### src/rtl/uart_tx_queue.sv
`default_nettype none
// ============================================================================
// Module      : uart_tx_queue
// Description : Byte FIFO feeding a UART transmitter. Releases one byte at a
//               time on d_in with a fixed-width tx_send request, then tracks
//               the transmitter's (synchronised) sending flag until the frame
//               completes. Optional drop counter: UART_TXQ_DROP_COUNT_EN.
// Revision    : 1.0 - initial release
// ============================================================================
module uart_tx_queue #(
    parameter int DEPTH_LOG2    = 4,
    parameter int SEND_HOLD     = 4,
    parameter int START_TIMEOUT = 1024
) (
    input  logic                  clock,
    input  logic                  clrn,
    input  logic                  wr_en,
    input  logic [7:0]            wr_data,
    output logic                  full,
    output logic                  empty,
    output logic [DEPTH_LOG2:0]   level,
    output logic [7:0]            d_in,
    output logic                  tx_send,
    input  logic                  sending,
    output logic                  busy,
    output logic                  overflow,
    output logic                  timeout_err
`ifdef UART_TXQ_DROP_COUNT_EN
    ,
    output logic [7:0]            drop_count
`endif
);

    localparam int c_DEPTH  = 1 << DEPTH_LOG2;
    localparam int c_HOLD_W = $clog2(SEND_HOLD + 1);
    localparam int c_TO_W   = $clog2(START_TIMEOUT);

    localparam logic [DEPTH_LOG2-1:0] c_PTR_ONE    = DEPTH_LOG2'(1);
    localparam logic [DEPTH_LOG2:0]   c_LVL_ONE    = (DEPTH_LOG2 + 1)'(1);
    localparam logic [DEPTH_LOG2:0]   c_LVL_FULL   = {1'b1, {DEPTH_LOG2{1'b0}}};
    localparam logic [c_HOLD_W-1:0]   c_HOLD_INIT  = c_HOLD_W'(SEND_HOLD);
    localparam logic [c_HOLD_W-1:0]   c_HOLD_ONE   = c_HOLD_W'(1);
    localparam logic [c_TO_W-1:0]     c_TO_ONE     = c_TO_W'(1);
    localparam logic [c_TO_W-1:0]     c_TO_LAST    = c_TO_W'(START_TIMEOUT - 1);

    localparam logic [1:0] c_ST_IDLE       = 2'd0;
    localparam logic [1:0] c_ST_PULSE      = 2'd1;
    localparam logic [1:0] c_ST_WAIT_START = 2'd2;
    localparam logic [1:0] c_ST_WAIT_DONE  = 2'd3;

    logic [7:0]            r_mem [c_DEPTH];
    logic [DEPTH_LOG2-1:0] r_wr_ptr;
    logic [DEPTH_LOG2-1:0] r_rd_ptr;
    logic [DEPTH_LOG2:0]   r_level;
    logic [7:0]            r_d_in;
    logic                  r_overflow;
    logic                  r_timeout_err;
    logic                  r_snd_meta;
    logic                  r_snd_s;

    logic [1:0]            r_state;
    logic [1:0]            w_state_nxt;
    logic [c_HOLD_W-1:0]   r_hold;
    logic [c_HOLD_W-1:0]   w_hold_nxt;
    logic [c_TO_W-1:0]     r_to_cnt;
    logic [c_TO_W-1:0]     w_to_cnt_nxt;

    logic w_full;
    logic w_empty;
    logic w_pop;
    logic w_push;
    logic w_overflow;
    logic w_timeout;

    assign w_full  = (r_level == c_LVL_FULL);
    assign w_empty = (r_level == '0);

    // A pop in the same cycle frees a slot, so a write while full still lands.
    assign w_push     = wr_en && (!w_full || w_pop);
    assign w_overflow = wr_en && w_full && !w_pop;

    // sending lives in the UART clock domain
    always_ff @(posedge clock or negedge clrn) begin
        if (!clrn) begin
            r_snd_meta <= 1'b0;
            r_snd_s    <= 1'b0;
        end else begin
            r_snd_meta <= sending;
            r_snd_s    <= r_snd_meta;
        end
    end

    always_ff @(posedge clock) begin
        if (w_push) begin
            r_mem[r_wr_ptr] <= wr_data;
        end
    end

    always_ff @(posedge clock or negedge clrn) begin
        if (!clrn) begin
            r_wr_ptr   <= '0;
            r_rd_ptr   <= '0;
            r_level    <= '0;
            r_d_in     <= 8'h00;
            r_overflow <= 1'b0;
        end else begin
            if (w_push) begin
                r_wr_ptr <= r_wr_ptr + c_PTR_ONE;
            end
            if (w_pop) begin
                r_rd_ptr <= r_rd_ptr + c_PTR_ONE;
                r_d_in   <= r_mem[r_rd_ptr];
            end
            case ({w_push, w_pop})
                2'b10:   r_level <= r_level + c_LVL_ONE;
                2'b01:   r_level <= r_level - c_LVL_ONE;
                default: r_level <= r_level;
            endcase
            r_overflow <= w_overflow;
        end
    end

    always_ff @(posedge clock or negedge clrn) begin
        if (!clrn) begin
            r_state       <= c_ST_IDLE;
            r_hold        <= '0;
            r_to_cnt      <= '0;
            r_timeout_err <= 1'b0;
        end else begin
            r_state       <= w_state_nxt;
            r_hold        <= w_hold_nxt;
            r_to_cnt      <= w_to_cnt_nxt;
            r_timeout_err <= w_timeout;
        end
    end

    always_comb begin
        w_state_nxt  = r_state;
        w_hold_nxt   = r_hold;
        w_to_cnt_nxt = r_to_cnt;
        w_pop        = 1'b0;
        w_timeout    = 1'b0;
        case (r_state)
            c_ST_IDLE: begin
                if (!w_empty) begin
                    w_pop       = 1'b1;
                    w_hold_nxt  = c_HOLD_INIT;
                    w_state_nxt = c_ST_PULSE;
                end
            end
            c_ST_PULSE: begin
                w_hold_nxt = r_hold - c_HOLD_ONE;
                if (r_hold == c_HOLD_ONE) begin
                    w_to_cnt_nxt = '0;
                    w_state_nxt  = c_ST_WAIT_START;
                end
            end
            c_ST_WAIT_START: begin
                // A frame already in progress on entry counts as the start.
                if (r_snd_s) begin
                    w_state_nxt = c_ST_WAIT_DONE;
                end else if (r_to_cnt == c_TO_LAST) begin
                    w_timeout   = 1'b1;
                    w_state_nxt = c_ST_IDLE;
                end else begin
                    w_to_cnt_nxt = r_to_cnt + c_TO_ONE;
                end
            end
            c_ST_WAIT_DONE: begin
                if (!r_snd_s) begin
                    w_state_nxt = c_ST_IDLE;
                end
            end
            default: begin
                w_state_nxt = c_ST_IDLE;
            end
        endcase
    end

`ifdef UART_TXQ_DROP_COUNT_EN
    logic [7:0] r_drop_count;
    logic [1:0] w_drop_inc;
    logic [8:0] w_drop_sum;

    assign w_drop_inc = {1'b0, r_overflow} + {1'b0, r_timeout_err};
    assign w_drop_sum = {1'b0, r_drop_count} + {7'd0, w_drop_inc};

    always_ff @(posedge clock or negedge clrn) begin
        if (!clrn) begin
            r_drop_count <= 8'h00;
        end else if (w_drop_sum[8]) begin
            r_drop_count <= 8'hFF;
        end else begin
            r_drop_count <= w_drop_sum[7:0];
        end
    end

    assign drop_count = r_drop_count;
`endif

    assign full        = w_full;
    assign empty       = w_empty;
    assign level       = r_level;
    assign d_in        = r_d_in;
    assign tx_send     = (r_state == c_ST_PULSE);
    assign busy        = (r_state != c_ST_IDLE);
    assign overflow    = r_overflow;
    assign timeout_err = r_timeout_err;

endmodule
`default_nettype wire
### config.mk
export PLATFORM = asap7
export DESIGN_NAME = uart_tx_queue
export DESIGN_NICKNAME = d
export VERILOG_FILES = /design/src/rtl/uart_tx_queue.sv
export SDC_FILE = /design/constraint.sdc
export NUM_CORES = 1
export LEC_CHECK = 0
export ABC_AREA = 1
export BUFFER_PORTS_ARGS = -buffer_cell BUFx2_ASAP7_75t_R
export CAP_MARGIN = 20
export CORE_MARGIN = 0.75
export CORE_UTILIZATION = 35
export CORNER = WC
export CTS_BUF_LIST = BUFx16f_ASAP7_75t_R
export DETAILED_ROUTE_END_ITERATION = 7
export PLACE_DENSITY_LB_ADDON = 0.12
export SLEW_MARGIN = 10
export SYNTH_ARGS = -nofsm -noshare
export SYNTH_HDL_FRONTEND = slang
export SYNTH_SLANG_ARGS = --single-unit
### constraint.sdc
# times in ps, capacitances in fF
create_clock -name clock -period 500 [get_ports clock]
set_input_delay 25 -clock clock [delete_from_list [all_inputs] [get_ports clock]]
set_output_delay 25 -clock clock [all_outputs]
set_load 3 [all_outputs]
==> implementation parameters, run 1 <==
Parameter                              Value

Outcome
  Outcome    complete, no violations

Worst setup path
  Worst reg2reg setup slack    9 ps
  RR Endpoint    level[4]$_DFFE_PN0P_
  WP data required    551 ps
  Launching point of the worst reg2reg path    level[3]$_DFFE_PN0P_
  Number of cells on the worst reg-to-reg path    8
  Setup crit end kind    flop
  Maximum fanout count along the critical path    21
  Arrival @ worst endpoint    542 ps
  Critical path startpoint category    flop
  Category of the most critical setup path    reg -> reg

Global routing
  Total grt overflow    0
  First-pass GRT wire length    3840 microns
  Total routing resource utilization after global routing    0.0779
  Largest net degree at the start of global routing    33
  Vias in the first global route    6,756

Layout
  Fraction of final layout cells with drive strength greater than 1    0.196
  Count of filler cells inserted in the layout    1,684
  Final non-filler cell total    1,142
  Multi-input logic area    58.6 sq um
  Synthesis-to-layout area growth    14.7%
  Area of all sequential standard cells    52.5 sq um
  Post-layout utilization of the core    0.405
  Number of nets in the finished design    1,007
  Diode insertion count for antenna repair    0

Yosys
  Mean post-synth cell area    0.135 sq um
  Distinct cell type count of the synthesized netlist    32
  Syn Inst Count    889
  Synthesized flop and latch total    168
  Fraction of the yosys area taken by sequential cells    0.439
  Netlist area before placement    120 sq um
  Count of synthesis-stage warnings from yosys    1

Min path
  Number of stages on the worst hold path    3
  Worst min path class    in -> reg
  Hold Crit Start    wr_en
  Worst Hold Endpoint    overflow$_DFF_PN0_

STA
  Largest clock skew in the final design    8.76 ps
  Number of failing setup endpoints in the final timing report    0
  Unrepaired setup endpoints after global routing    yes
  Max Slew Vio Count    0
  Achievable clock frequency    2.04 GHz
  Number of hold violations in the final report    0
  Slew at the pin with the worst max-slew slack    177 ps
  Time the worst path needs with I/O delays and setup    491 ps
  Share of the clock period used by the worst path after layout    0.982
  Fin Hold WS    2.51 ps
  Max-slew headroom    0.446

Floorplan
  Row count    68
  Die area    400 sq um
  Initial Util    0.353
  Horizontal die dimension    20.0 microns
  Chip height    20.0 microns
  Number of I/O pins    31
  Area of the core    339 sq um

Clocking
  CTS HTree Levels    4
  TritonCTS clock tree    built
  Clk slew on worst S/H paths    18 ps
  Clock latency of the later-clocked register in the worst-skew pair    87 ps
  Root Driver    BUFx16f_ASAP7_75t_R
  Clock buffers created by TritonCTS    17
  Worst-case clock buffer depth    2
  Clk sinks    168

Power and ir drop
  Internal power contribution    1.24 mW
  Switching portion of total power    0.353
  Clk pwr share    0.207
  Pleak    1490 nW
  Part of the total power dissipated in combinational logic    0.428
  Power density over the cells    13,900 nW/um^2
  Largest vdd supply drop    4.34 mV
  Portion of total power attributed to sequential cells    0.365
  Sw Pwr    0.675 mW

Place
  Placed Cells    1,074
  Placed wire-length estimate after detailed placement    1650 microns
  Final RePlAce weighted congestion    0.530
  Number of buffer cells added on primary ports    30

Route
  First-pass DRT Iterations    5
  Average routed wire per standard cell    2.22 microns
  Post-route DRC    0
  Final ANT Viol Nets    0
  Sum of routed wire length over all layers    2540 microns
  DRT iter0 DRCs    134
  Via count    7,631
  Average vias per placed instance    6.68

Job
  Number of violations of the max-capacitance limit    0
-- cell usage after synthesis, drive strengths merged --
cell,number,share of area
TIEHI,1,0.00037
XOR2,10,0.013
INV,86,0.032
NAND3,13,0.019
DFFASRHQN,40,0.13
NOR3,2,0.0027
AOI21,44,0.043
BUF,49,0.041
NOR2,170,0.13
OA21,7,0.0060
AO32,1,0.00097
FA,2,0.0034
OR3,12,0.0088
AO221,2,0.0024
OA211,10,0.0097
AND2,14,0.011
AO21,209,0.15
AOI221,9,0.015
DFFHQN,128,0.31
AND3,10,0.0073
NAND2,39,0.030
OR2,1,0.00097
OAI21,30,0.029
-- timing repair --
item	CTS	global route
endpoints found under the hold margin	27	0
setup endpoints to repair	0	139
hold buffers	8	0
setup buffers	0	28
resized for setup	0	1
-- sequential cells by signal (all words and copies together) (netlist names) --
signal and count:
level 5, r_wr_ptr 4, r_snd_s 1, r_to_cnt 10
r_state 2, r_hold 3, r_rd_ptr 4, r_mem 128
d_in 8, r_snd_meta 1, timeout_err 1, overflow 1
-- power groups by stage --
stage	combinational [mW]	clock, mW	sequential [mW]
2_1_floorplan	0.695	0	0.696
3_3_place_gp	0.802	0	0.708
3_5_place_dp	0.804	0	0.707
4_1_cts	0.808	0.399	0.699
5_1_grt	0.868	0.409	0.709
6_report	0.819	0.395	0.698
-- how the worst max path moves through the flow --
| stage | startpoint | end | slack (ps) | cells past startpoint |
|---|---|---|---|---|
| after floorplan | level[3]$_DFFE_PN0P_ | level[3]$_DFFE_PN0P_ | -36 | 10 |
| after global placement | level[2]$_DFFE_PN0P_ | r_mem[7][7]$_DFFE_PP_ | 7 | 9 |
| after detailed placement | level[2]$_DFFE_PN0P_ | r_mem[7][7]$_DFFE_PP_ | 7 | 9 |
| after CTS | level[2]$_DFFE_PN0P_ | r_mem[7][4]$_DFFE_PP_ | 0.5 | 10 |
| after global routing | level[2]$_DFFE_PN0P_ | level[4]$_DFFE_PN0P_ | -10 | 12 |
| final | level[3]$_DFFE_PN0P_ | level[4]$_DFFE_PN0P_ | 9 | 8 |
-- metrics by stage --
step	power (mW)	TNS [ps]	cell area [sq um]	worst slack, ps
after CTS	1.91	0	134	0.452
after global placement	1.51	0	125	7.48
after global routing	1.99	-19.4	137	-10.4
after floorplan	1.39	-66.8	121	-35.7
final	1.91	0	137	9.05
after detailed placement	1.51	0	125	7.04
-- logic make-up after synthesis --
group	Yosys count	share of synthesized area
other	1	0.000366
buffers and inverters	135	0.0725
DFF	168	0.439
AOI/OAI and AO/OA	312	0.260
and+or+nand+nor	261	0.212
adders and majority gates	2	0.00341
xor gates and xnor gates	10	0.0134
-- layout by cell type, fill, tap and decap left out, types with 11 or more instances in the layout --
cell type and n:
OR3x1_ASAP7_75t_R 12, INVx1_ASAP7_75t_R 83, TIEHIx1_ASAP7_75t_R 40, AND2x2_ASAP7_75t_R 13, BUFx6f_ASAP7_75t_R 19, DFFHQNx1_ASAP7_75t_R 128
AO21x1_ASAP7_75t_R 208, OAI21x1_ASAP7_75t_R 30, BUFx16f_ASAP7_75t_R 23, AOI21x1_ASAP7_75t_R 44, BUFx2_ASAP7_75t_R 63, DFFASRHQNx1_ASAP7_75t_R 40
NOR2x1_ASAP7_75t_R 151, NAND3x1_ASAP7_75t_R 12, NAND2x1_ASAP7_75t_R 35, NOR2x2_ASAP7_75t_R 19, BUFx3_ASAP7_75t_R 11
-- metal layers --
| layer | track usage | up-vias | wire length [microns] |
|---|---|---|---|
| M7 | 0 | - | 0 |
| M6 | 0 | 0 | 0 |
| M5 | 0.0150 | 0 | 27 |
| M4 | 0.0171 | 20 | 89 |
| M3 | 0.157 | 208 | 1250 |
| M2 | 0.189 | 4315 | 1170 |
| M1 | - | 3088 | - |
-- worst max-delay path: stages (launching register included) --
cell,delay (ps)
DFFASRHQNx1_ASAP7_75t_R,96
AND2x4_ASAP7_75t_R,44
NAND3x2_ASAP7_75t_R,19
OAI21x1_ASAP7_75t_R,28
BUFx3_ASAP7_75t_R,34
BUFx3_ASAP7_75t_R,59
XOR2x2_ASAP7_75t_R,91
NOR2x1_ASAP7_75t_R,32
XOR2x2_ASAP7_75t_R,53
-- layout make-up --
type / count / area share
clock buffer: 23 / 0.0537
clock inverter: 9 / 0.00573
inverter: 86 / 0.0277
multi-input combinational: 585 / 0.427
sequential: 168 / 0.382
tap: 136 / 0.0289
tie: 40 / 0.0127
timing repair buffer: 95 / 0.0623
(Power assumes the default switching activity.)
==> inputs of run 2 (changes only) <==
- SETUP_SLACK_MARGIN: unset -> 40.0
==> run 2 against run 1 <==
  * Global-route usage about the same
  * Utilization increased by 0.43 points
  * Power fell by 2.3%
  * Die area unchanged
==> implementation parameters, run 2 (same netlist as run 1, synthesis figures left out) <==
Parameter                              Value

Outcome
  Outcome    complete, no violations (unchanged)

STA
  Setup TNS    0 ps (unchanged)
  Slew at the pin with the worst max-slew slack    219 ps (was 177 ps)
  Max-slew headroom    0.314 (was 0.446)
  Time the worst path needs with I/O delays and setup    477 ps (was 491 ps)
  Achievable clock frequency    2.10 GHz (was 2.04 GHz)
  Number of failing setup endpoints in the final timing report    0 (unchanged)
  Unrepaired setup endpoints after global routing    yes (unchanged)
  Max Slew Vio Count    0 (unchanged)
  Final WS setup    23.5 ps (was 9.05 ps)
  Share of the clock period used by the worst path after layout    0.953 (was 0.982)
  Number of hold violations in the final report    0 (unchanged)
  Largest clock skew in the final design    10.0 ps (was 8.76 ps)

Global routing
  First-pass GRT wire length    3890 microns (was 3840 microns)
  Total grt overflow    0 (unchanged)
  Vias in the first global route    7,104 (was 6,756)
  Total routing resource utilization after global routing    0.0783 (was 0.0779)
  Largest net degree at the start of global routing    33 (unchanged)

Floorplan
  Number of I/O pins    31 (unchanged)
  Horizontal die dimension    20.0 microns (unchanged)
  Chip height    20.0 microns (unchanged)
  Row count    68 (unchanged)
  Die area    400 sq um (unchanged)
  Initial Util    0.353 (unchanged)
  Area of the core    339 sq um (unchanged)

Min path
  Worst min path class    in -> async (was in -> reg)

Clocking
  Clk sinks    168 (unchanged)
  Clk slew on worst S/H paths    18 ps (about the same)
  CTS HTree Levels    4 (unchanged)
  Worst-case clock buffer depth    2 (unchanged)
  Clock latency of the later-clocked register in the worst-skew pair    88 ps (was 87 ps)
  Root Driver    BUFx16f_ASAP7_75t_R (unchanged)
  TritonCTS clock tree    built (unchanged)
  Clock buffers created by TritonCTS    17 (unchanged)

Layout
  Number of nets in the finished design    1,023 (was 1,007)
  Area of all sequential standard cells    52.5 sq um (unchanged)
  Synthesis-to-layout area growth    16.0% (was 14.7%)
  Post-layout utilization of the core    0.409 (was 0.405)
  Commonest non-fill, non-tap cells in the layout    AO21x1_ASAP7_75t_R, NOR2x1_ASAP7_75t_R, DFFHQNx1_ASAP7_75t_R (unchanged)
  Diode insertion count for antenna repair    0 (unchanged)
  Leading cell type in the layout, fill and taps excluded    AO21x1_ASAP7_75t_R (unchanged)
  Count of filler cells inserted in the layout    1,727 (was 1,684)
  Multi-input logic area    58.6 sq um (about the same)
  Top reg by flops    r_mem (unchanged)
  Max FFs per register    128 (unchanged)
  Fraction of final layout cells with drive strength greater than 1    0.206 (was 0.196)

Job
  Number of violations of the max-capacitance limit    0 (unchanged)

Power and ir drop
  Power density over the cells    13,500 nW/um^2 (was 13,900 nW/um^2)
  Largest vdd supply drop    4.19 mV (was 4.34 mV)
  Pleak    1570 nW (was 1490 nW)
  Final total power    1.87 mW (was 1.91 mW)

Route
  Final ANT Viol Nets    0 (unchanged)
  Average routed wire per standard cell    2.19 microns (was 2.22 microns)
  First-pass DRT Iterations    3 (was 5)
  DRT iter0 DRCs    166 (was 134)
  Total routed wire length on the M2 layer    1120 microns (was 1170 microns)
  Sum of routed wire length over all layers    2530 microns (was 2540 microns)
  Routed length on M4    118 microns (was 89 microns)
  Average vias per placed instance    6.63 (was 6.68)
  Wire length on M3    1270 microns (was 1250 microns)
  Via count    7,667 (was 7,631)
  Post-route DRC    0 (unchanged)

Worst setup path
  Category of the most critical setup path    reg -> reg (unchanged)
  Maximum fanout count along the critical path    7 (was 21)
  Arrival @ worst endpoint    537 ps (was 542 ps)
  Number of cells on the worst reg-to-reg path    12 (was 8)
  Critical path startpoint category    flop (unchanged)
  Setup crit end kind    flop (unchanged)
  WP data required    561 ps (was 551 ps)

Place
  Placed wire-length estimate after detailed placement    1630 microns (was 1650 microns)
  Post-placement setup slack    14.7 ps (was 7.04 ps)
  Number of buffer cells added on primary ports    30 (unchanged)
  Final RePlAce weighted congestion    0.553 (was 0.530)
[run 2: cell types whose count changed in the layout (fill, tap and decap cells not counted), moves of 2 or more]
cell	change
BUFx12f_ASAP7_75t_R	+6
BUFx6f_ASAP7_75t_R	+6
BUFx16f_ASAP7_75t_R	-4
BUFx2_ASAP7_75t_R	+3
INVx3_ASAP7_75t_R	+3
INVx6_ASAP7_75t_R	-3
INVx1_ASAP7_75t_R	+2
[run 2: worst paths after layout]
kind	from	end	slack (ps)
setup / recovery	level[3]$_DFFE_PN0P_	r_mem[4][4]$_DFFE_PP_	23
hold / removal	clrn	r_rd_ptr[2]$_DFFE_PN0P_	4
setup reg to reg	level[3]$_DFFE_PN0P_	r_mem[4][4]$_DFFE_PP_	23
hold reg to reg	r_snd_meta$_DFF_PN0_	r_snd_s$_DFF_PN0_	69
max in group asynchronous	clrn	d_in[7]$_DFFE_PN0P_	350
min in group clock	wr_en	overflow$_DFF_PN0_	7
[run 2: repair_timing]
item / CTS / global route
gates resized for setup: 4 / 32
cloned: 0 / 2
hold buffers: 5 / 0
hold endpoints to repair: 29 / 0
setup buffers: 33 / 10
endpoints found under the setup margin: 139 / 145
pin swaps: 4 / 7
[run 2: power breakdown]
group | switching [mW] | internal (mW)
Sequential | 0.111 | 0.586
Combinational | 0.422 | 0.408
Clock | 0.130 | 0.208
[run 2: per-stage QoR]
stage	area [sq um]	std cells	hold WS, ps
after floorplan	121	928	-3.25
after CTS	136	1144	2.52
final	139	1156	4.11
after global placement	125	1076	32.4
after global routing	139	1156	3.37
after detailed placement	125	1076	32.0
[run 2: final cells by class]
cell class	instances	share of cell area
timing repair buffer	111	0.0817
sequential	168	0.378
clock inverter	11	0.00494
multi-input combinational	585	0.422
inverter	86	0.0275
tap	136	0.0286
tie	40	0.0126
clock buffer	19	0.0439
[run 2: metal layers]
| layer | part of all wire | track usage |
|---|---|---|
| M7 | 0 | 0 |
| M6 | 0 | 0 |
| M5 | 0.013 | 0.0154 |
| M4 | 0.047 | 0.0192 |
| M3 | 0.50 | 0.161 |
| M2 | 0.44 | 0.184 |
[run 2: worst max-delay path: stages (launching register included)]
cell and delay (ps):
DFFASRHQNx1_ASAP7_75t_R 89, AND2x4_ASAP7_75t_R 39, NAND3x2_ASAP7_75t_R 15, BUFx2_ASAP7_75t_R 33
BUFx6f_ASAP7_75t_R 26, NOR2x2_ASAP7_75t_R 17, AOI21x1_ASAP7_75t_R 19, BUFx6f_ASAP7_75t_R 36
NAND2x2_ASAP7_75t_R 46, NOR2x2_ASAP7_75t_R 40, BUFx6f_ASAP7_75t_R 43, NOR2x1_ASAP7_75t_R 17
AO21x1_ASAP7_75t_R 24
